Note: the PDK is modified. The flow below ran on IHP SG13G2 with a modified .lib file, in which the cells' delays, pin capacitances and power were randomly rescaled. The results are therefore not those of the original IHP SG13G2. The other PDK files (.lef, .gds, wire RC) are unchanged.

--- src/rtl/q2_panel.sv ---
// Front-panel controller: synchronizes and debounces the switches and buttons, then
// sequences clean dep/incp/start/stop strobes, each followed by a forced-low gap.
// state | meaning
// IDLE  | waiting for a request    DEP/INCP/START/STOP | strobe high    GAP | strobes held low
module q2_panel #(
    parameter int DB_CYCLES    = 16,
    parameter int PULSE_CYCLES = 4,
    parameter int GAP_CYCLES   = 2
) (
    input  logic        clk,
    input  logic        rst,
    input  logic [11:0] raw_sw,
    input  logic        raw_dep,
    input  logic        raw_incp,
    input  logic        raw_start,
    input  logic        raw_stop,
    input  logic        run,
    output logic [11:0] sw,
    output logic        dep_sw,
    output logic        incp_sw,
    output logic        start_sw,
    output logic        stop_sw,
    output logic        busy
);

    localparam int DBW  = (DB_CYCLES < 2) ? 1 : $clog2(DB_CYCLES);
    localparam int TMAX = (PULSE_CYCLES > GAP_CYCLES) ? PULSE_CYCLES : GAP_CYCLES;
    localparam int TW   = (TMAX < 2) ? 1 : $clog2(TMAX);

    localparam logic [DBW-1:0] DB_LAST    = DBW'(DB_CYCLES - 1);
    localparam logic [TW-1:0]  PULSE_LAST = TW'(PULSE_CYCLES - 1);
    localparam logic [TW-1:0]  GAP_LAST   = TW'(GAP_CYCLES - 1);

    // Button bit order: 0 dep, 1 incp, 2 start, 3 stop.
    localparam int B_DEP   = 0;
    localparam int B_INCP  = 1;
    localparam int B_START = 2;
    localparam int B_STOP  = 3;

    typedef enum logic [2:0] {
        S_IDLE,
        S_DEP,
        S_INCP,
        S_START,
        S_STOP,
        S_GAP
    } state_t;

    logic [11:0]    sw_sync1_q, sw_sync2_q;
    logic [3:0]     btn_sync1_q, btn_sync2_q;

    logic [3:0]     btn_lvl_q, btn_lvl_d;
    logic [3:0]     btn_prev_q;
    logic [3:0]     req_q, req_d;
    logic [DBW-1:0] btn_cnt_q [4];
    logic [DBW-1:0] btn_cnt_d [4];

    logic [11:0]    sw_samp_q;
    logic [11:0]    sw_stable_q, sw_stable_d;
    logic [DBW-1:0] sw_cnt_q, sw_cnt_d;

    state_t         state_q, state_d;
    logic [TW-1:0]  tmr_q, tmr_d;
    logic           auto_q, auto_d;
    logic [11:0]    sw_q, sw_d;
    logic [3:0]     strobe_q, strobe_d;
    logic           busy_q, busy_d;

    always_comb begin
        btn_lvl_d = btn_lvl_q;
        btn_cnt_d = btn_cnt_q;
        for (int i = 0; i < 4; i++) begin
            if (btn_sync2_q[i] == btn_lvl_q[i]) begin
                btn_cnt_d[i] = '0;
            end else if (btn_cnt_q[i] == DB_LAST) begin
                btn_lvl_d[i] = ~btn_lvl_q[i];
                btn_cnt_d[i] = '0;
            end else begin
                btn_cnt_d[i] = btn_cnt_q[i] + DBW'(1);
            end
        end
        // Only press edges become requests; releases are ignored.
        req_d = btn_lvl_q & ~btn_prev_q;
    end

    always_comb begin
        sw_stable_d = sw_stable_q;
        sw_cnt_d    = sw_cnt_q;
        if (sw_sync2_q != sw_samp_q) begin
            sw_cnt_d = '0;
        end else if (sw_cnt_q == DB_LAST) begin
            sw_stable_d = sw_samp_q;
        end else begin
            sw_cnt_d = sw_cnt_q + DBW'(1);
        end
    end

    always_comb begin
        state_d  = state_q;
        tmr_d    = tmr_q;
        auto_d   = auto_q;
        sw_d     = sw_q;
        strobe_d = '0;
        busy_d   = 1'b0;
        unique case (state_q)
            S_IDLE: begin
                if (req_q[B_STOP]) begin
                    state_d = S_STOP;
                    tmr_d   = PULSE_LAST;
                end else if (!run) begin
                    if (req_q[B_START]) begin
                        state_d = S_START;
                        tmr_d   = PULSE_LAST;
                    end else if (req_q[B_DEP]) begin
                        state_d = S_DEP;
                        tmr_d   = PULSE_LAST;
                        auto_d  = 1'b1;
                        sw_d    = sw_stable_q;
                    end else if (req_q[B_INCP]) begin
                        state_d = S_INCP;
                        tmr_d   = PULSE_LAST;
                    end
                end
            end
            S_DEP, S_INCP, S_START, S_STOP: begin
                if (tmr_q == '0) begin
                    state_d = S_GAP;
                    tmr_d   = GAP_LAST;
                end else begin
                    tmr_d = tmr_q - TW'(1);
                end
            end
            S_GAP: begin
                if (tmr_q != '0) begin
                    tmr_d = tmr_q - TW'(1);
                end else if (auto_q) begin
                    // Deposit auto-advances P with a trailing incp pulse.
                    state_d = S_INCP;
                    tmr_d   = PULSE_LAST;
                    auto_d  = 1'b0;
                end else begin
                    state_d = S_IDLE;
                end
            end
            default: state_d = S_IDLE;
        endcase
        strobe_d[B_DEP]   = (state_d == S_DEP);
        strobe_d[B_INCP]  = (state_d == S_INCP);
        strobe_d[B_START] = (state_d == S_START);
        strobe_d[B_STOP]  = (state_d == S_STOP);
        busy_d            = (state_d != S_IDLE);
    end

    always_ff @(posedge clk or posedge rst) begin
        if (rst) begin
            sw_sync1_q  <= '0;
            sw_sync2_q  <= '0;
            btn_sync1_q <= '0;
            btn_sync2_q <= '0;
            btn_lvl_q   <= '0;
            btn_prev_q  <= '0;
            req_q       <= '0;
            for (int i = 0; i < 4; i++) btn_cnt_q[i] <= '0;
            sw_samp_q   <= '0;
            sw_stable_q <= '0;
            sw_cnt_q    <= '0;
            state_q     <= S_IDLE;
            tmr_q       <= '0;
            auto_q      <= 1'b0;
            sw_q        <= '0;
            strobe_q    <= '0;
            busy_q      <= 1'b0;
        end else begin
            sw_sync1_q  <= raw_sw;
            sw_sync2_q  <= sw_sync1_q;
            btn_sync1_q <= {raw_stop, raw_start, raw_incp, raw_dep};
            btn_sync2_q <= btn_sync1_q;
            btn_lvl_q   <= btn_lvl_d;
            btn_prev_q  <= btn_lvl_q;
            req_q       <= req_d;
            btn_cnt_q   <= btn_cnt_d;
            sw_samp_q   <= sw_sync2_q;
            sw_stable_q <= sw_stable_d;
            sw_cnt_q    <= sw_cnt_d;
            state_q     <= state_d;
            tmr_q       <= tmr_d;
            auto_q      <= auto_d;
            sw_q        <= sw_d;
            strobe_q    <= strobe_d;
            busy_q      <= busy_d;
        end
    end

    assign sw       = sw_q;
    assign dep_sw   = strobe_q[B_DEP];
    assign incp_sw  = strobe_q[B_INCP];
    assign start_sw = strobe_q[B_START];
    assign stop_sw  = strobe_q[B_STOP];
    assign busy     = busy_q;

endmodule

--- config.mk ---
export PLATFORM = ihp-sg13g2
export DESIGN_NAME = q2_panel
export DESIGN_NICKNAME = d
export VERILOG_FILES = /design/src/rtl/q2_panel.sv
export SDC_FILE = /design/constraint.sdc
export NUM_CORES = 1
export LEC_CHECK = 0
export CAP_MARGIN = 15
export CORE_MARGIN = 17
export CORE_UTILIZATION = 45
export CTS_BUF_LIST = sg13g2_buf_4
export DETAILED_ROUTE_END_ITERATION = 8
export DONT_BUFFER_PORTS = 1
export LIB_FILES = /design/modified/sg13g2_stdcell_typ_1p20V_25C.lib
export SYNTH_ARGS = -nofsm -noshare
export SYNTH_HDL_FRONTEND = slang
export SYNTH_SLANG_ARGS = --single-unit
--- constraint.sdc ---
create_clock -name clk -period 3 [get_ports clk]
set_input_delay 0.45 -clock clk [delete_from_list [all_inputs] [get_ports clk]]
set_output_delay 0.45 -clock clk [all_outputs]
set_load 0.02 [all_outputs]
--- ihp-sg13g2_excerpts/config.mk ---
# From ihp-sg13g2/config.mk (excerpt)
# A value set with ?= is a default, which the design's own settings replace.
export DONT_USE_CELLS += \
sg13g2_lgcp_1 \
sg13g2_sighold \
sg13g2_slgcp_1 \
sg13g2_dfrbp_2
export MIN_ROUTING_LAYER    ?= Metal2
export MAX_ROUTING_LAYER    ?= Metal5
--- ihp-sg13g2_excerpts/tech.lef ---
# From ihp-sg13g2/lef/sg13g2_tech.lef (excerpt)
LAYER Metal2
  TYPE ROUTING ;
  DIRECTION VERTICAL ;
  PITCH 0.48 ;
  WIDTH 0.20 ;
END Metal2
LAYER Metal3
  TYPE ROUTING ;
  DIRECTION HORIZONTAL ;
  PITCH 0.42 ;
  WIDTH 0.20 ;
END Metal3
LAYER Metal4
  TYPE ROUTING ;
  DIRECTION VERTICAL ;
  PITCH 0.48 ;
  WIDTH 0.20 ;
END Metal4
LAYER Metal5
  TYPE ROUTING ;
  DIRECTION HORIZONTAL ;
  PITCH 0.42 ;
  WIDTH 0.20 ;
END Metal5
# From ihp-sg13g2/lef/sg13g2_stdcell.lef (excerpt)
SITE CoreSite
  CLASS CORE ;
  SIZE 0.48 BY 3.78 ;
END CoreSite
--- ihp-sg13g2_excerpts/setRC.tcl ---
# From ihp-sg13g2/setRC.tcl (excerpt)
# kohm/um and pF/um, for estimates until the routed wires are extracted.
set_layer_rc -layer Metal2 -resistance 2.53519E-03 -capacitance 1.69121E-04
set_layer_rc -layer Metal3 -resistance 1.54329E-03 -capacitance 1.82832E-04
set_layer_rc -layer Metal4 -resistance 6.31424E-04 -capacitance 1.66454E-04
set_layer_rc -layer Metal5 -resistance 6.84051E-04 -capacitance 8.57431E-05
set_wire_rc -signal -resistance 2.07259E-03 -capacitance 1.73072E-04
set_wire_rc -clock -resistance 2.48603E-03 -capacitance 1.44812E-04
--- ihp-sg13g2_excerpts/modified/cells.lib ---
/* Modified .lib (not the original IHP SG13G2 values) */
/* Excerpt of the modified library that the flow read. It holds, for a selection of cell families,
   the type with the most total area after synthesis of the first run. It also covers part of the
   worst setup path after synthesis of the first run. Some of that path's arcs have their delay
   table, with only the index points near the path's slews and loads. Where several tables fit an
   arc's edges, the slowest sets its delay; tables that set no delay on this path are left out.
   Further tables are examples, with their first few index points only. Other cells, attributes and
   tables are omitted. */
/* /design/modified/sg13g2_stdcell_typ_1p20V_25C.lib (modified) */
library (sg13g2_stdcell_typ_1p20V_25C) {
  delay_model : table_lookup;
  capacitive_load_unit (1,pf);
  leakage_power_unit : "1pW";
  time_unit : "1ns";
  voltage_unit : "1V";
  input_threshold_pct_fall : 50;
  input_threshold_pct_rise : 50;
  nom_voltage : 1.2;
  output_threshold_pct_fall : 50;
  output_threshold_pct_rise : 50;
  slew_lower_threshold_pct_fall : 20;
  slew_lower_threshold_pct_rise : 20;
  slew_upper_threshold_pct_fall : 80;
  slew_upper_threshold_pct_rise : 80;
  power_lut_template (POWER_7x7ds1) {
    variable_1 : input_transition_time;
    variable_2 : total_output_net_capacitance;
  }
  lu_table_template (TIMING_DELAY_7x7ds1) {
    variable_1 : input_net_transition;
    variable_2 : total_output_net_capacitance;
  }
  power_lut_template (passive_POWER_7x1ds1) {
    variable_1 : input_transition_time;
  }
  cell (sg13g2_a21o_1) {
    area : 12.7008;
    pin (X) {
      direction : "output";
      function : "((A1*A2)+B1)";
      timing () {
        related_pin : "A1";
        timing_sense : positive_unate;
        timing_type : combinational;
        when : "!B1";
        cell_fall (TIMING_DELAY_7x7ds1) {
          index_1 ("0.0966, 0.174");
          index_2 ("0.001, 0.0234, 0.039");
          values ( \
            "0.148735, 0.227201, 0.27098", \
            "0.173244, 0.253859, 0.297972" \
          );
        }
      }
      timing () {
        related_pin : "A2";
        timing_sense : positive_unate;
        timing_type : combinational;
        when : "!B1";
        cell_fall (TIMING_DELAY_7x7ds1) {
          index_1 ("0.0186, 0.0966, 0.174");
          index_2 ("0.001, 0.0234");
          values ( \
            "0.122675, 0.20134", \
            "0.160801, 0.240269", \
            "0.187335, 0.268482" \
          );
        }
      }
    }
    pin (A1) {
      direction : "input";
      capacitance : 0.00317957;
    }
    pin (A2) {
      direction : "input";
      capacitance : 0.00328459;
    }
    pin (B1) {
      direction : "input";
      capacitance : 0.00307901;
    }
  }
  cell (sg13g2_a21oi_1) {
    area : 9.072;
    cell_leakage_power : 113.332;
    pin (Y) {
      direction : "output";
      function : "!((A1*A2)+B1)";
    }
    pin (A1) {
      direction : "input";
      capacitance : 0.00352629;
    }
    pin (A2) {
      direction : "input";
      capacitance : 0.0035679;
    }
    pin (B1) {
      direction : "input";
      capacitance : 0.0033676;
    }
  }
  cell (sg13g2_a221oi_1) {
    area : 14.5152;
    pin (Y) {
      direction : "output";
      function : "!((A1*A2)+(B1*B2)+C1)";
      timing () {
        related_pin : "A2";
        timing_sense : negative_unate;
        timing_type : combinational;
        when : "(A1 * B1 * !B2 * !C1)";
        cell_rise (TIMING_DELAY_7x7ds1) {
          index_1 ("0.0186, 0.0966");
          index_2 ("0.001, 0.0234");
          values ( \
            "0.144718, 0.3883", \
            "0.181643, 0.42676" \
          );
        }
      }
    }
    pin (A1) {
      direction : "input";
      capacitance : 0.00347086;
    }
    pin (A2) {
      direction : "input";
      capacitance : 0.00351289;
    }
    pin (B1) {
      direction : "input";
      capacitance : 0.0034217;
    }
    pin (B2) {
      direction : "input";
      capacitance : 0.00353409;
    }
    pin (C1) {
      direction : "input";
      capacitance : 0.0033414;
    }
  }
  cell (sg13g2_buf_8) {
    area : 23.5872;
    cell_leakage_power : 651.129;
    pin (X) {
      direction : "output";
      function : "A";
      timing () {
        related_pin : "A";
        timing_sense : positive_unate;
        timing_type : combinational;
        cell_rise (TIMING_DELAY_7x7ds1) {
          index_1 ("0.0186, 0.0966, 0.174");
          index_2 ("0.001, 0.1872, 0.312");
          values ( \
            "0.0519595, 0.119701, 0.160498", \
            "0.087121, 0.155956, 0.196614", \
            "0.109997, 0.180658, 0.221228" \
          );
        }
      }
    }
    pin (A) {
      direction : "input";
      capacitance : 0.00822315;
    }
  }
  cell (sg13g2_dfrbpq_1) {
    area : 48.9888;
    cell_leakage_power : 444.149;
    pin (Q) {
      direction : "output";
      function : "IQ";
      timing () {
        related_pin : "CLK";
        timing_sense : non_unate;
        timing_type : rising_edge;
        cell_rise (TIMING_DELAY_7x7ds1) {
          index_1 ("0.0186, 0.0966, 0.174");
          index_2 ("0.001, 0.0234");
          values ( \
            "0.175069, 0.248143", \
            "0.217149, 0.290866", \
            "0.245898, 0.31948" \
          );
        }
      }
    }
    pin (CLK) {
      direction : "input";
      capacitance : 0.00238192;
      internal_power () {
        rise_power (passive_POWER_7x1ds1) {
          index_1 ("0.0186, 0.0966");
          values ( \
            "0.0117096, 0.0113001" \
          );
        }
      }
    }
    pin (D) {
      direction : "input";
      capacitance : 0.00122087;
    }
    pin (RESET_B) {
      direction : "input";
      capacitance : 0.00437453;
    }
    ff (IQ,IQN) {
      clear : "RESET_B'";
      clocked_on : "CLK";
      next_state : "D";
    }
  }
  cell (sg13g2_inv_1) {
    area : 5.4432;
    cell_leakage_power : 35.2818;
    pin (Y) {
      direction : "output";
      function : "!(A)";
      timing () {
        related_pin : "A";
        timing_sense : negative_unate;
        timing_type : combinational;
        cell_rise (TIMING_DELAY_7x7ds1) {
          index_1 ("0.0186, 0.0966, 0.174");
          index_2 ("0.001, 0.0234");
          values ( \
            "0.0154235, 0.0636727", \
            "0.0298751, 0.0955342", \
            "0.0370945, 0.120773" \
          );
        }
      }
    }
    pin (A) {
      direction : "input";
      capacitance : 0.00266673;
    }
  }
  cell (sg13g2_mux2_1) {
    area : 18.144;
    cell_leakage_power : 128.096;
    pin (X) {
      direction : "output";
      function : "(!S*A0)+(S*A1)";
      timing () {
        related_pin : "A0";
        timing_sense : positive_unate;
        timing_type : combinational;
        cell_rise (TIMING_DELAY_7x7ds1) {
          index_1 ("0.0186, 0.0966, 0.174");
          index_2 ("0.001, 0.0234");
          values ( \
            "0.0590995, 0.111927", \
            "0.0856657, 0.138743", \
            "0.103744, 0.157489" \
          );
        }
      }
      internal_power () {
        related_pin : "S";
        rise_power (POWER_7x7ds1) {
          index_1 ("0.0186, 0.0966, 0.174");
          index_2 ("0.001, 0.0234");
          values ( \
            "0.00989368, 0.0103085", \
            "0.00979412, 0.0101879", \
            "0.00976011, 0.0100768" \
          );
        }
      }
    }
    pin (A0) {
      direction : "input";
      capacitance : 0.00286397;
    }
    pin (A1) {
      direction : "input";
      capacitance : 0.00297115;
    }
    pin (S) {
      direction : "input";
      capacitance : 0.00520182;
    }
  }
  cell (sg13g2_nand2b_1) {
    area : 9.072;
    pin (Y) {
      direction : "output";
      function : "!(!A_N*B)";
      timing () {
        related_pin : "A_N";
        timing_sense : positive_unate;
        timing_type : combinational;
        cell_fall (TIMING_DELAY_7x7ds1) {
          index_1 ("0.0186, 0.0966");
          index_2 ("0.001, 0.0234");
          values ( \
            "0.0695418, 0.176141", \
            "0.105292, 0.212551" \
          );
        }
      }
    }
    pin (A_N) {
      direction : "input";
      capacitance : 0.00237671;
    }
    pin (B) {
      direction : "input";
      capacitance : 0.00320689;
    }
  }
  cell (sg13g2_nand3_1) {
    area : 9.072;
    cell_leakage_power : 41.8487;
    pin (Y) {
      direction : "output";
      function : "!(A*B*C)";
    }
    pin (A) {
      direction : "input";
      capacitance : 0.00305256;
    }
    pin (B) {
      direction : "input";
      capacitance : 0.00319006;
    }
    pin (C) {
      direction : "input";
      capacitance : 0.00315792;
    }
  }
  cell (sg13g2_nor2_1) {
    area : 7.2576;
    cell_leakage_power : 43.1202;
    pin (Y) {
      direction : "output";
      function : "!(A+B)";
      timing () {
        related_pin : "A";
        timing_sense : negative_unate;
        timing_type : combinational;
        cell_rise (TIMING_DELAY_7x7ds1) {
          index_1 ("0.0186, 0.0966");
          index_2 ("0.001, 0.0234");
          values ( \
            "0.0436258, 0.179834", \
            "0.068235, 0.212202" \
          );
        }
      }
    }
    pin (A) {
      direction : "input";
      capacitance : 0.00340556;
    }
    pin (B) {
      direction : "input";
      capacitance : 0.00326935;
    }
  }
  cell (sg13g2_o21ai_1) {
    area : 9.072;
    cell_leakage_power : 132.972;
    pin (Y) {
      direction : "output";
      function : "!((A1+A2)*B1)";
      timing () {
        related_pin : "A1";
        timing_sense : negative_unate;
        timing_type : combinational;
        cell_rise (TIMING_DELAY_7x7ds1) {
          index_1 ("0.0186, 0.0966");
          index_2 ("0.001, 0.0234");
          values ( \
            "0.0474575, 0.158775", \
            "0.0676973, 0.181783" \
          );
        }
      }
    }
    pin (A1) {
      direction : "input";
      capacitance : 0.00380985;
    }
    pin (A2) {
      direction : "input";
      capacitance : 0.00377488;
    }
    pin (B1) {
      direction : "input";
      capacitance : 0.00362688;
    }
  }
  cell (sg13g2_or2_1) {
    area : 9.072;
    cell_leakage_power : 74.6817;
    pin (X) {
      direction : "output";
      function : "(A+B)";
      timing () {
        related_pin : "A";
        timing_sense : positive_unate;
        timing_type : combinational;
        cell_rise (TIMING_DELAY_7x7ds1) {
          index_1 ("0.0186, 0.0966, 0.174");
          index_2 ("0.001, 0.0234, 0.039");
          values ( \
            "0.040584, 0.0880855, 0.119357", \
            "0.0673419, 0.11522, 0.14653", \
            "0.0845978, 0.133102, 0.164382" \
          );
        }
      }
    }
    pin (A) {
      direction : "input";
      capacitance : 0.00291312;
    }
    pin (B) {
      direction : "input";
      capacitance : 0.0027106;
    }
  }
  cell (sg13g2_xor2_1) {
    area : 14.5152;
    cell_leakage_power : 116.435;
    pin (X) {
      direction : "output";
      function : "(A^B)";
      timing () {
        related_pin : "A";
        timing_sense : non_unate;
        timing_type : combinational;
        cell_rise (TIMING_DELAY_7x7ds1) {
          index_1 ("0.0186, 0.0966, 0.174");
          index_2 ("0.001, 0.0234");
          values ( \
            "0.0634243, 0.20592", \
            "0.0943268, 0.241668", \
            "0.113238, 0.27176" \
          );
        }
      }
      internal_power () {
        related_pin : "B";
        rise_power (POWER_7x7ds1) {
          index_1 ("0.0186, 0.0966, 0.174");
          index_2 ("0.001, 0.0234");
          values ( \
            "0.00482401, 0.00453976", \
            "0.00435092, 0.00431324", \
            "0.00424526, 0.00425964" \
          );
        }
      }
    }
    pin (A) {
      direction : "input";
      capacitance : 0.00517074;
    }
    pin (B) {
      direction : "input";
      capacitance : 0.00462205;
    }
  }
}
# results with the modified .lib
Cells and area after synthesis of the first run, for the excerpt's cell types:

Instances and area
* dfrbpq_1: number 111, total area 5437.8 um^2
* mux2_1: number 28, total area 508.0 um^2
* xor2_1: number 20, total area 290.3 um^2
* nor2_1: number 21, total area 152.4 um^2
* nand3_1: number 7, total area 63.5 um^2
* inv_1: number 9, total area 49.0 um^2
* buf_8: number 2, total area 47.2 um^2
* a21oi_1: number 5, total area 45.4 um^2
* or2_1: number 5, total area 45.4 um^2
* o21ai_1: number 4, total area 36.3 um^2
* a221oi_1: number 2, total area 29.0 um^2
* a21o_1: number 2, total area 25.4 um^2
* nand2b_1: number 1, total area 9.1 um^2
* other types (13): number 46, total area 491.7 um^2
* all cells: number 263, total area 7230.4 um^2

Cell delays on the worst setup path before layout of the first run:

No wires, ideal clock.

* path type: input-to-reg
* input arrival: 0.4500 ns

Arc by arc
* nand2b_1: pins A_N to Y, edges fall to fall, input transition 0.0000 ns, fanout 1, output load 0.0032 pF, arc delay 0.0716 ns, output arrival 0.5216 ns
* a21o_1: pins A2 to X, edges fall to fall, input transition 0.0416 ns, fanout 1, output load 0.0035 pF, arc delay 0.1426 ns, output arrival 0.6642 ns
* a221oi_1: pins A2 to Y, edges fall to rise, input transition 0.0355 ns, fanout 4, output load 0.0127 pF, arc delay 0.2802 ns, output arrival 0.9444 ns
* nand3_1: pins C to Y, edges rise to fall, input transition 0.2757 ns, fanout 3, output load 0.0072 pF, arc delay 0.1787 ns, output arrival 1.1230 ns
* a21o_1: pins A1 to X, edges fall to fall, input transition 0.1169 ns, fanout 1, output load 0.0012 pF, arc delay 0.1560 ns, output arrival 1.2790 ns

* arrival time: 1.2790 ns
* data required time: 2.8649 ns
* setup slack: 1.5859 ns

# results with the modified .lib
==> reports/summary.txt, run 1 <==
class of the worst hold path: reg2reg
final clock skew: 0.00382 ns
DIE AREA: 25,800 µm²
most common cell after layout, fill and taps aside: dfrbpq_1
max-cap violation count: 0
Syn-to-layout area delta: 4.52%
simple-gate share of the synthesized area: 8.43%
leakage: 0.418 µW
Setup crit start kind: flop
CTS H-tree lvls: 4
DR vias/cell: 6.22
setup violators final: 0
CP peak stage delay: 0.31 ns
first-pass GRT wire length: 12.5 mm
fin. max-slew vios: 0
Final min period: 1.55 ns
Final Hold Fails: 0
most frequent cells in the layout: 111 x dfrbpq_1, 28 x mux2_1, 21 x nor2_1
Crit. End Element: flop
share of layout cells above drive strength 1: 6.76%
TritonCTS clock tree: done
cells along the critical path: xor2_1 -> nor4_1 -> nand3_1 -> nor2_2 -> buf_1 -> mux2_1
final core occ: 48.0%
max-fanout violation count: 1
worst setup path end: sw_stable_q[7]
Slew @ Worst Pin: 0.340 ns
Die Y: 161 µm
mux share of post-synthesis cell area: 7.30%
Tap Count: 0
fmax: 645 MHz
reg2reg start: sw_samp_q[6]
Filler cells: 822
detailed-route via count: 1,842
Setup crit start: sw_samp_q[6]
drc violations: 0
status: finished, violations left
syn_area_per_cell: 27.5 µm²
detailed-route wire length: 7.51 mm
Pre-antenna DRT Iters: 4
Final #Nets: 316
cell row count: 33
RSZ-0062 raised after global routing: no
Syn Std Cell Area: 7230 µm²
Syn Inst Count: 263
postcts setup bufs: 0
clock-pin slew on the worst setup and hold paths: 0.04 ns
Slowest cell on crit path: nand3_1
GPL Wtd Cong: 0.468
post-synthesis xor/xnor area fraction: 5.62%
antenna violations before repair: 0
vias in the first global route: 2,003
Synth area leader: dfrbpq_1
average routed wire per standard cell: 25.4 µm
PD cells: 375 nW/µm²
largest cells by area after synthesis: dfrbpq_1 75%, mux2_1 7.0%, xor2_1 4.0%
CP Data Arrival Time: 1.69 ns
Main synth FF type: dfrbpq_1
Seq cells post-synth: 111
Iteration-0 DRC Markers: 67
deepest clock path buffer count: 2
HPWL after DPL: 5.56 mm
Starting Density: 45.9%
total gr overflow: 0
worst hold margin: 0.215 ns
final critical-path share of the clock period: 51.6%
buffers added on ports: 0
n_diodes: 0
Crit Path Class: reg2reg
Yosys top cell area share: 75.2%
All-Layer GR Usage: 4.34%
RR Endpoint: sw_stable_q[7]
antenna-violating nets left: 0
CTS Hold Bufs: 0
largest family of logic cells by synthesized area: simple AND/OR/NAND/NOR gates
Root Driver: buf_4
failing checks: fanout limit
Worst-Skew Late Latency: 0.26 ns
Slew HR: 86.4%
largest net degree at the start of global routing: 17
R2R depth: 6
number of buffers created by CTS: 17
compound-cell area share of the yosys netlist: 1.88%
CP max FO: 7
R2R setup slack: 1.45 ns
synth unique cells: 26
Die W: 161 µm
core area: 15,700 µm²
sequential fraction of the synthesis area: 75.2%
CTS sink count: 111
setup TNS: 0 ns
Syn Nets: 282
# resized after CTS: 0
Worst VDD drop: 3550 µV
Ys Warns: 1
critical path required time: 3.14 ns
num ports: 36
-- cells in the mapped netlist, drive strengths merged, types with 5 or more instances --
cell type,count
dfrbpq,111
mux2,29
nor2,22
xor2,20
inv,9
nand2,8
xnor2,8
nand3,7
nor4,7
nor2b,6
or2,6
a21oi,5
nand4,5
-- per-stage QoR --
stage          power (µW)  setup WS, ns  area (µm²)  instances
6_report             2830          1.45        7560        296
5_1_grt              2930          1.31        7560        296
4_1_cts              2860          1.44        7560        296
3_5_place_dp         2370          1.44        7300        278
3_3_place_gp         2370          1.46        7300        278
2_1_floorplan        2340          1.04        7230        263
-- flip-flops by register name, indices dropped and copies added, names as in the netlist, 12 cells and up --
name         count
sw              12
sw_sync1_q      12
btn_cnt_q       16
sw_samp_q       12
sw_stable_q     12
sw_sync2_q      12
-- logic make-up (layout without fill, tap and decap cells) --
kind of cell / after synthesis / after routing
and+or+nand+nor: 69 / 69
AOI/OAI and AO/OA: 13 / 13
xor gates and xnor gates: 28 / 28
buffers and inverters: 13 / 46
DFF: 111 / 111
muxes: 29 / 29
-- metal layers --
metal | global-route usage [%] | wire length, µm | up-vias
Metal1 | - | - | 1043
Metal2 | 10.5 | 3990 | 783
Metal3 | 7.21 | 3470 | 16
Metal4 | 0 | 48 | 0
Metal5 | 0 | 0 | -
-- cell type report --
cell class | count | area, µm² | area share [%]
inverter | 9 | 49.0 | 0.648
clock inverter | 1 | 5.44 | 0.0720
timing repair buffer | 19 | 138 | 1.82
sequential | 111 | 5440 | 72.0
clock buffer | 17 | 247 | 3.27
multi-input combinational | 139 | 1680 | 22.2
-- worst min-delay path by stage --
| stage | startpoint | end | depth (start not counted) |
|---|---|---|---|
| final | sw_sync1_q[11] | sw_sync2_q[11] | 0 |
| after global routing | raw_incp | btn_sync1_q[1] | 0 |
| after global placement | btn_sync1_q[3] | btn_sync2_q[3] | 0 |
| after detailed placement | sw_sync1_q[1] | sw_sync2_q[1] | 0 |
| after floorplan | btn_sync1_q[0] | btn_sync2_q[0] | 0 |
| after CTS | raw_sw[10] | sw_sync1_q[10] | 0 |
-- critical path, delay by kind of cell (launching register included) --
family	cells	cell delay, ns
muxes	1	0.15
DFF	1	0.22
xor gates and xnor gates	1	0.11
and+or+nand+nor	3	0.74
buffers and inverters	1	0.21
-- power by group --
group	internal, µW	total, µW	switching [µW]
registers	2190	2230	42.5
clock network	235	487	252
logic	49.8	113	63.3
No activity file was read; power rests on OpenSTA's default activity.
==> run 2: changes to the inputs <==
--- a/config.mk
+++ b/config.mk
@@ -12,6 +12,7 @@
 export DETAILED_ROUTE_END_ITERATION = 8
 export DONT_BUFFER_PORTS = 1
 export LIB_FILES = /design/modified/sg13g2_stdcell_typ_1p20V_25C.lib
+export PLACE_DENSITY = 0.66
 export SYNTH_ARGS = -nofsm -noshare
 export SYNTH_HDL_FRONTEND = slang
 export SYNTH_SLANG_ARGS = --single-unit
==> constraint.sdc (replaced) <==
create_clock -name clk -period 1.4 [get_ports clk]
set_input_delay 0.21 -clock clk [delete_from_list [all_inputs] [get_ports clk]]
set_output_delay 0.21 -clock clk [all_outputs]
set_load 0.02 [all_outputs]
# results with the modified .lib
==> run 2 against run 1 <==
  * Sequential share of layout area down 3.1 points
  * Highest routed layer unchanged
  * Clock-buffer cell count unchanged
  * Worst setup slack worse by 1.3 ns
  * Critical path type unchanged
  * Fmax up 23%
  * The flow still finishes with violations (fanout limit)
  * Largest cell class unchanged
  * Combinational power up 150%
==> reports/summary.txt, run 2 (synthesis results as in run 1) <==
status: finished, violations left
failing checks: fanout limit
CTS Hold Bufs: 16 (+16)
post-route insts no fill: 321 (+8.4%)
fin. max-slew vios: 0 (unchanged)
Setup crit start: state_q[2]
CP max FO: 7 (unchanged)
R2R depth: 5 (-1)
GR Layer Usage Metal2: 11.5% (+1.0 points)
class of the worst hold path: reg2reg
DIE AREA: 25,800 µm² (unchanged)
DR vias/cell: 6.10 (-2.0%)
Placed Cells: 287 (+3.2%)
final clock skew: 0.00512 ns (+0.00130 ns)
Crit Path Class: reg2reg
most frequent cells in the layout: 111 x dfrbpq_1, 28 x mux2_1, 25 x buf_1
GPL Wtd Cong: 0.472 (+0.79%)
Metal4 wire length: 131 µm (+170%)
cell row count: 33 (unchanged)
R2R setup slack: 0.14 ns (-1.31 ns)
# resized after CTS: 0 (unchanged)
max reg flops: 16 (unchanged)
n_diodes: 0 (unchanged)
Root Driver: buf_4
fmax: 793 MHz (+23%)
Final Hold Fails: 0 (unchanged)
postcts setup bufs: 0 (unchanged)
Metal2 wire length: 4.12 mm (+3.4%)
Slew HR: 89.2% (+2.8 points)
vias in the first global route: 2,138 (+6.7%)
RSZ-0062 raised after global routing: no
setup violators final: 0 (unchanged)
reg2reg start: state_q[2]
max-fanout violation count: 1 (unchanged)
Pint: 5340 µW (+120%)
total gr overflow: 0 (unchanged)
Die W: 161 µm (unchanged)
first-pass GRT wire length: 13.3 mm (+6.9%)
Multi-input gate area: 1680 µm² (unchanged)
critical path required time: 1.53 ns (-1.61 ns)
drc violations: 0 (unchanged)
antenna-violating nets left: 0 (unchanged)
sequential share of power: 78.2% (-0.6 points)
PD cells: 774 nW/µm² (+110%)
grt Metal3 use: 7.17% (-0.040 points)
Final min period: 1.26 ns (-0.288 ns)
buffers added on ports: 0 (unchanged)
Syn-to-layout area delta: 9.21%
Worst VDD drop: 6320 µV (+78%)
share of layout cells above drive strength 1: 7.48% (+0.72 points)
Final #Nets: 341 (+7.9%)
antenna violations before repair: 0 (unchanged)
num ports: 36 (unchanged)
Biggest register: btn_cnt_q
CTS H-tree lvls: 4 (unchanged)
detailed-route wire length: 7.80 mm (+3.9%)
worst setup path end: sw[10]
Tap Count: 0 (unchanged)
leakage: 0.409 µW (-2.2%)
Comb pwr share: 4.6% (+0.6 points)
deepest clock path buffer count: 2 (unchanged)
average routed wire per standard cell: 24.3 µm (-4.2%)
Starting Density: 45.9% (unchanged)
largest net degree at the start of global routing: 17 (unchanged)
Filler cells: 807 (-1.8%)
Pre-antenna DRT Iters: 4 (unchanged)
All-Layer GR Usage: 4.55% (+0.21 points)
hold depth: 0 (unchanged)
Metal4 usage in global routing: 0% (unchanged)
CTS sink count: 111 (unchanged)
Metal3 wire len: 3.55 mm (+2.3%)
number of buffers created by CTS: 17 (unchanged)
Slew @ Worst Pin: 0.270 ns (-0.0705 ns)
Iteration-0 DRC Markers: 99 (+48%)
clock-pin slew on the worst setup and hold paths: 0.04 ns (about the same)
final critical-path share of the clock period: 90.1% (+38 points)
Hold Startpoint: btn_sync1_q[1]
Switching Fraction: 12.7% (+0.13 points)
GR peak layer: Metal2
CP Data Arrival Time: 1.39 ns (-0.30 ns)
core area: 15,700 µm² (unchanged)
Sw Pwr: 779 µW (+120%)
Setup crit start kind: flop
Die Y: 161 µm (unchanged)
Clock Power Share: 17.2% (about the same)
most common cell after layout, fill and taps aside: dfrbpq_1
Reg area: 5440 µm² (unchanged)
TritonCTS clock tree: done
Worst-Skew Late Latency: 0.26 ns (about the same)
Crit. End Element: flop
RR Endpoint: sw[10]
max-cap violation count: 0 (unchanged)
setup TNS: 0 ns (unchanged)
detailed-route via count: 1,957 (+6.2%)
HPWL after DPL: 5.72 mm (+2.9%)
## run 2: cell types whose count changed in the layout (fill, tap and decap cells not counted), sizes merged
cell	delta
dlygate4sd3	+16
buf	+9
## run 2: area by class of cell
class | count | share of cell area, %
clock buffers | 17 | 3.12
clock inverters | 1 | 0.0689
inverters | 9 | 0.643
multi-input cells | 139 | 21.3
flip-flops and latches | 111 | 68.9
repair buffers | 44 | 6.02
## run 2: how the worst min path moves through the flow
| stage | end | slack [ns] |
|---|---|---|
| after detailed placement | btn_sync2_q[1] | 0.21 |
| after global routing | btn_sync2_q[1] | 0.22 |
| after floorplan | btn_sync2_q[0] | 0.21 |
| after CTS | auto_q | 0.22 |
| after global placement | sw_sync2_q[1] | 0.21 |
| final | btn_sync2_q[1] | 0.22 |
## run 2: worst max-delay path, stage by stage (launching register included)
cell      delay (ns)
dfrbpq_1        0.27
or2_1           0.13
nor4_1          0.21
nand3b_1        0.28
buf_2           0.16
mux2_1          0.10
## run 2: power groups by stage
stage / Sequential, µW / Clock (µW) / Combinational [µW]
floorplan: 4820 / 0 / 197
global placement: 4840 / 0 / 243
detailed placement: 4840 / 0 / 250
CTS: 4780 / 1100 / 281
global route: 4790 / 1210 / 319
finish: 4790 / 1050 / 280
## run 2: layer usage
metal   vias up  part of all wire, %
Metal2      838                   53
Metal4        0                  1.7
Metal5        -                    0
Metal3       20                   45
Metal1     1099                    -
## run 2: stage by stage
stage / total power, µW / instance area, µm² / hold slack (ns) / utilization [%] / setup slack, ns
after CTS: 6170 / 7900 / 0.218 / 50.1 / 0.135
final: 6120 / 7900 / 0.219 / 50.1 / 0.139
after detailed placement: 5090 / 7380 / 0.206 / 46.9 / 0.152
after global routing: 6320 / 7900 / 0.222 / 50.1 / 0.0194
after floorplan: 5020 / 7230 / 0.205 / - / 0.197
after global placement: 5080 / 7380 / 0.206 / 46.9 / 0.174
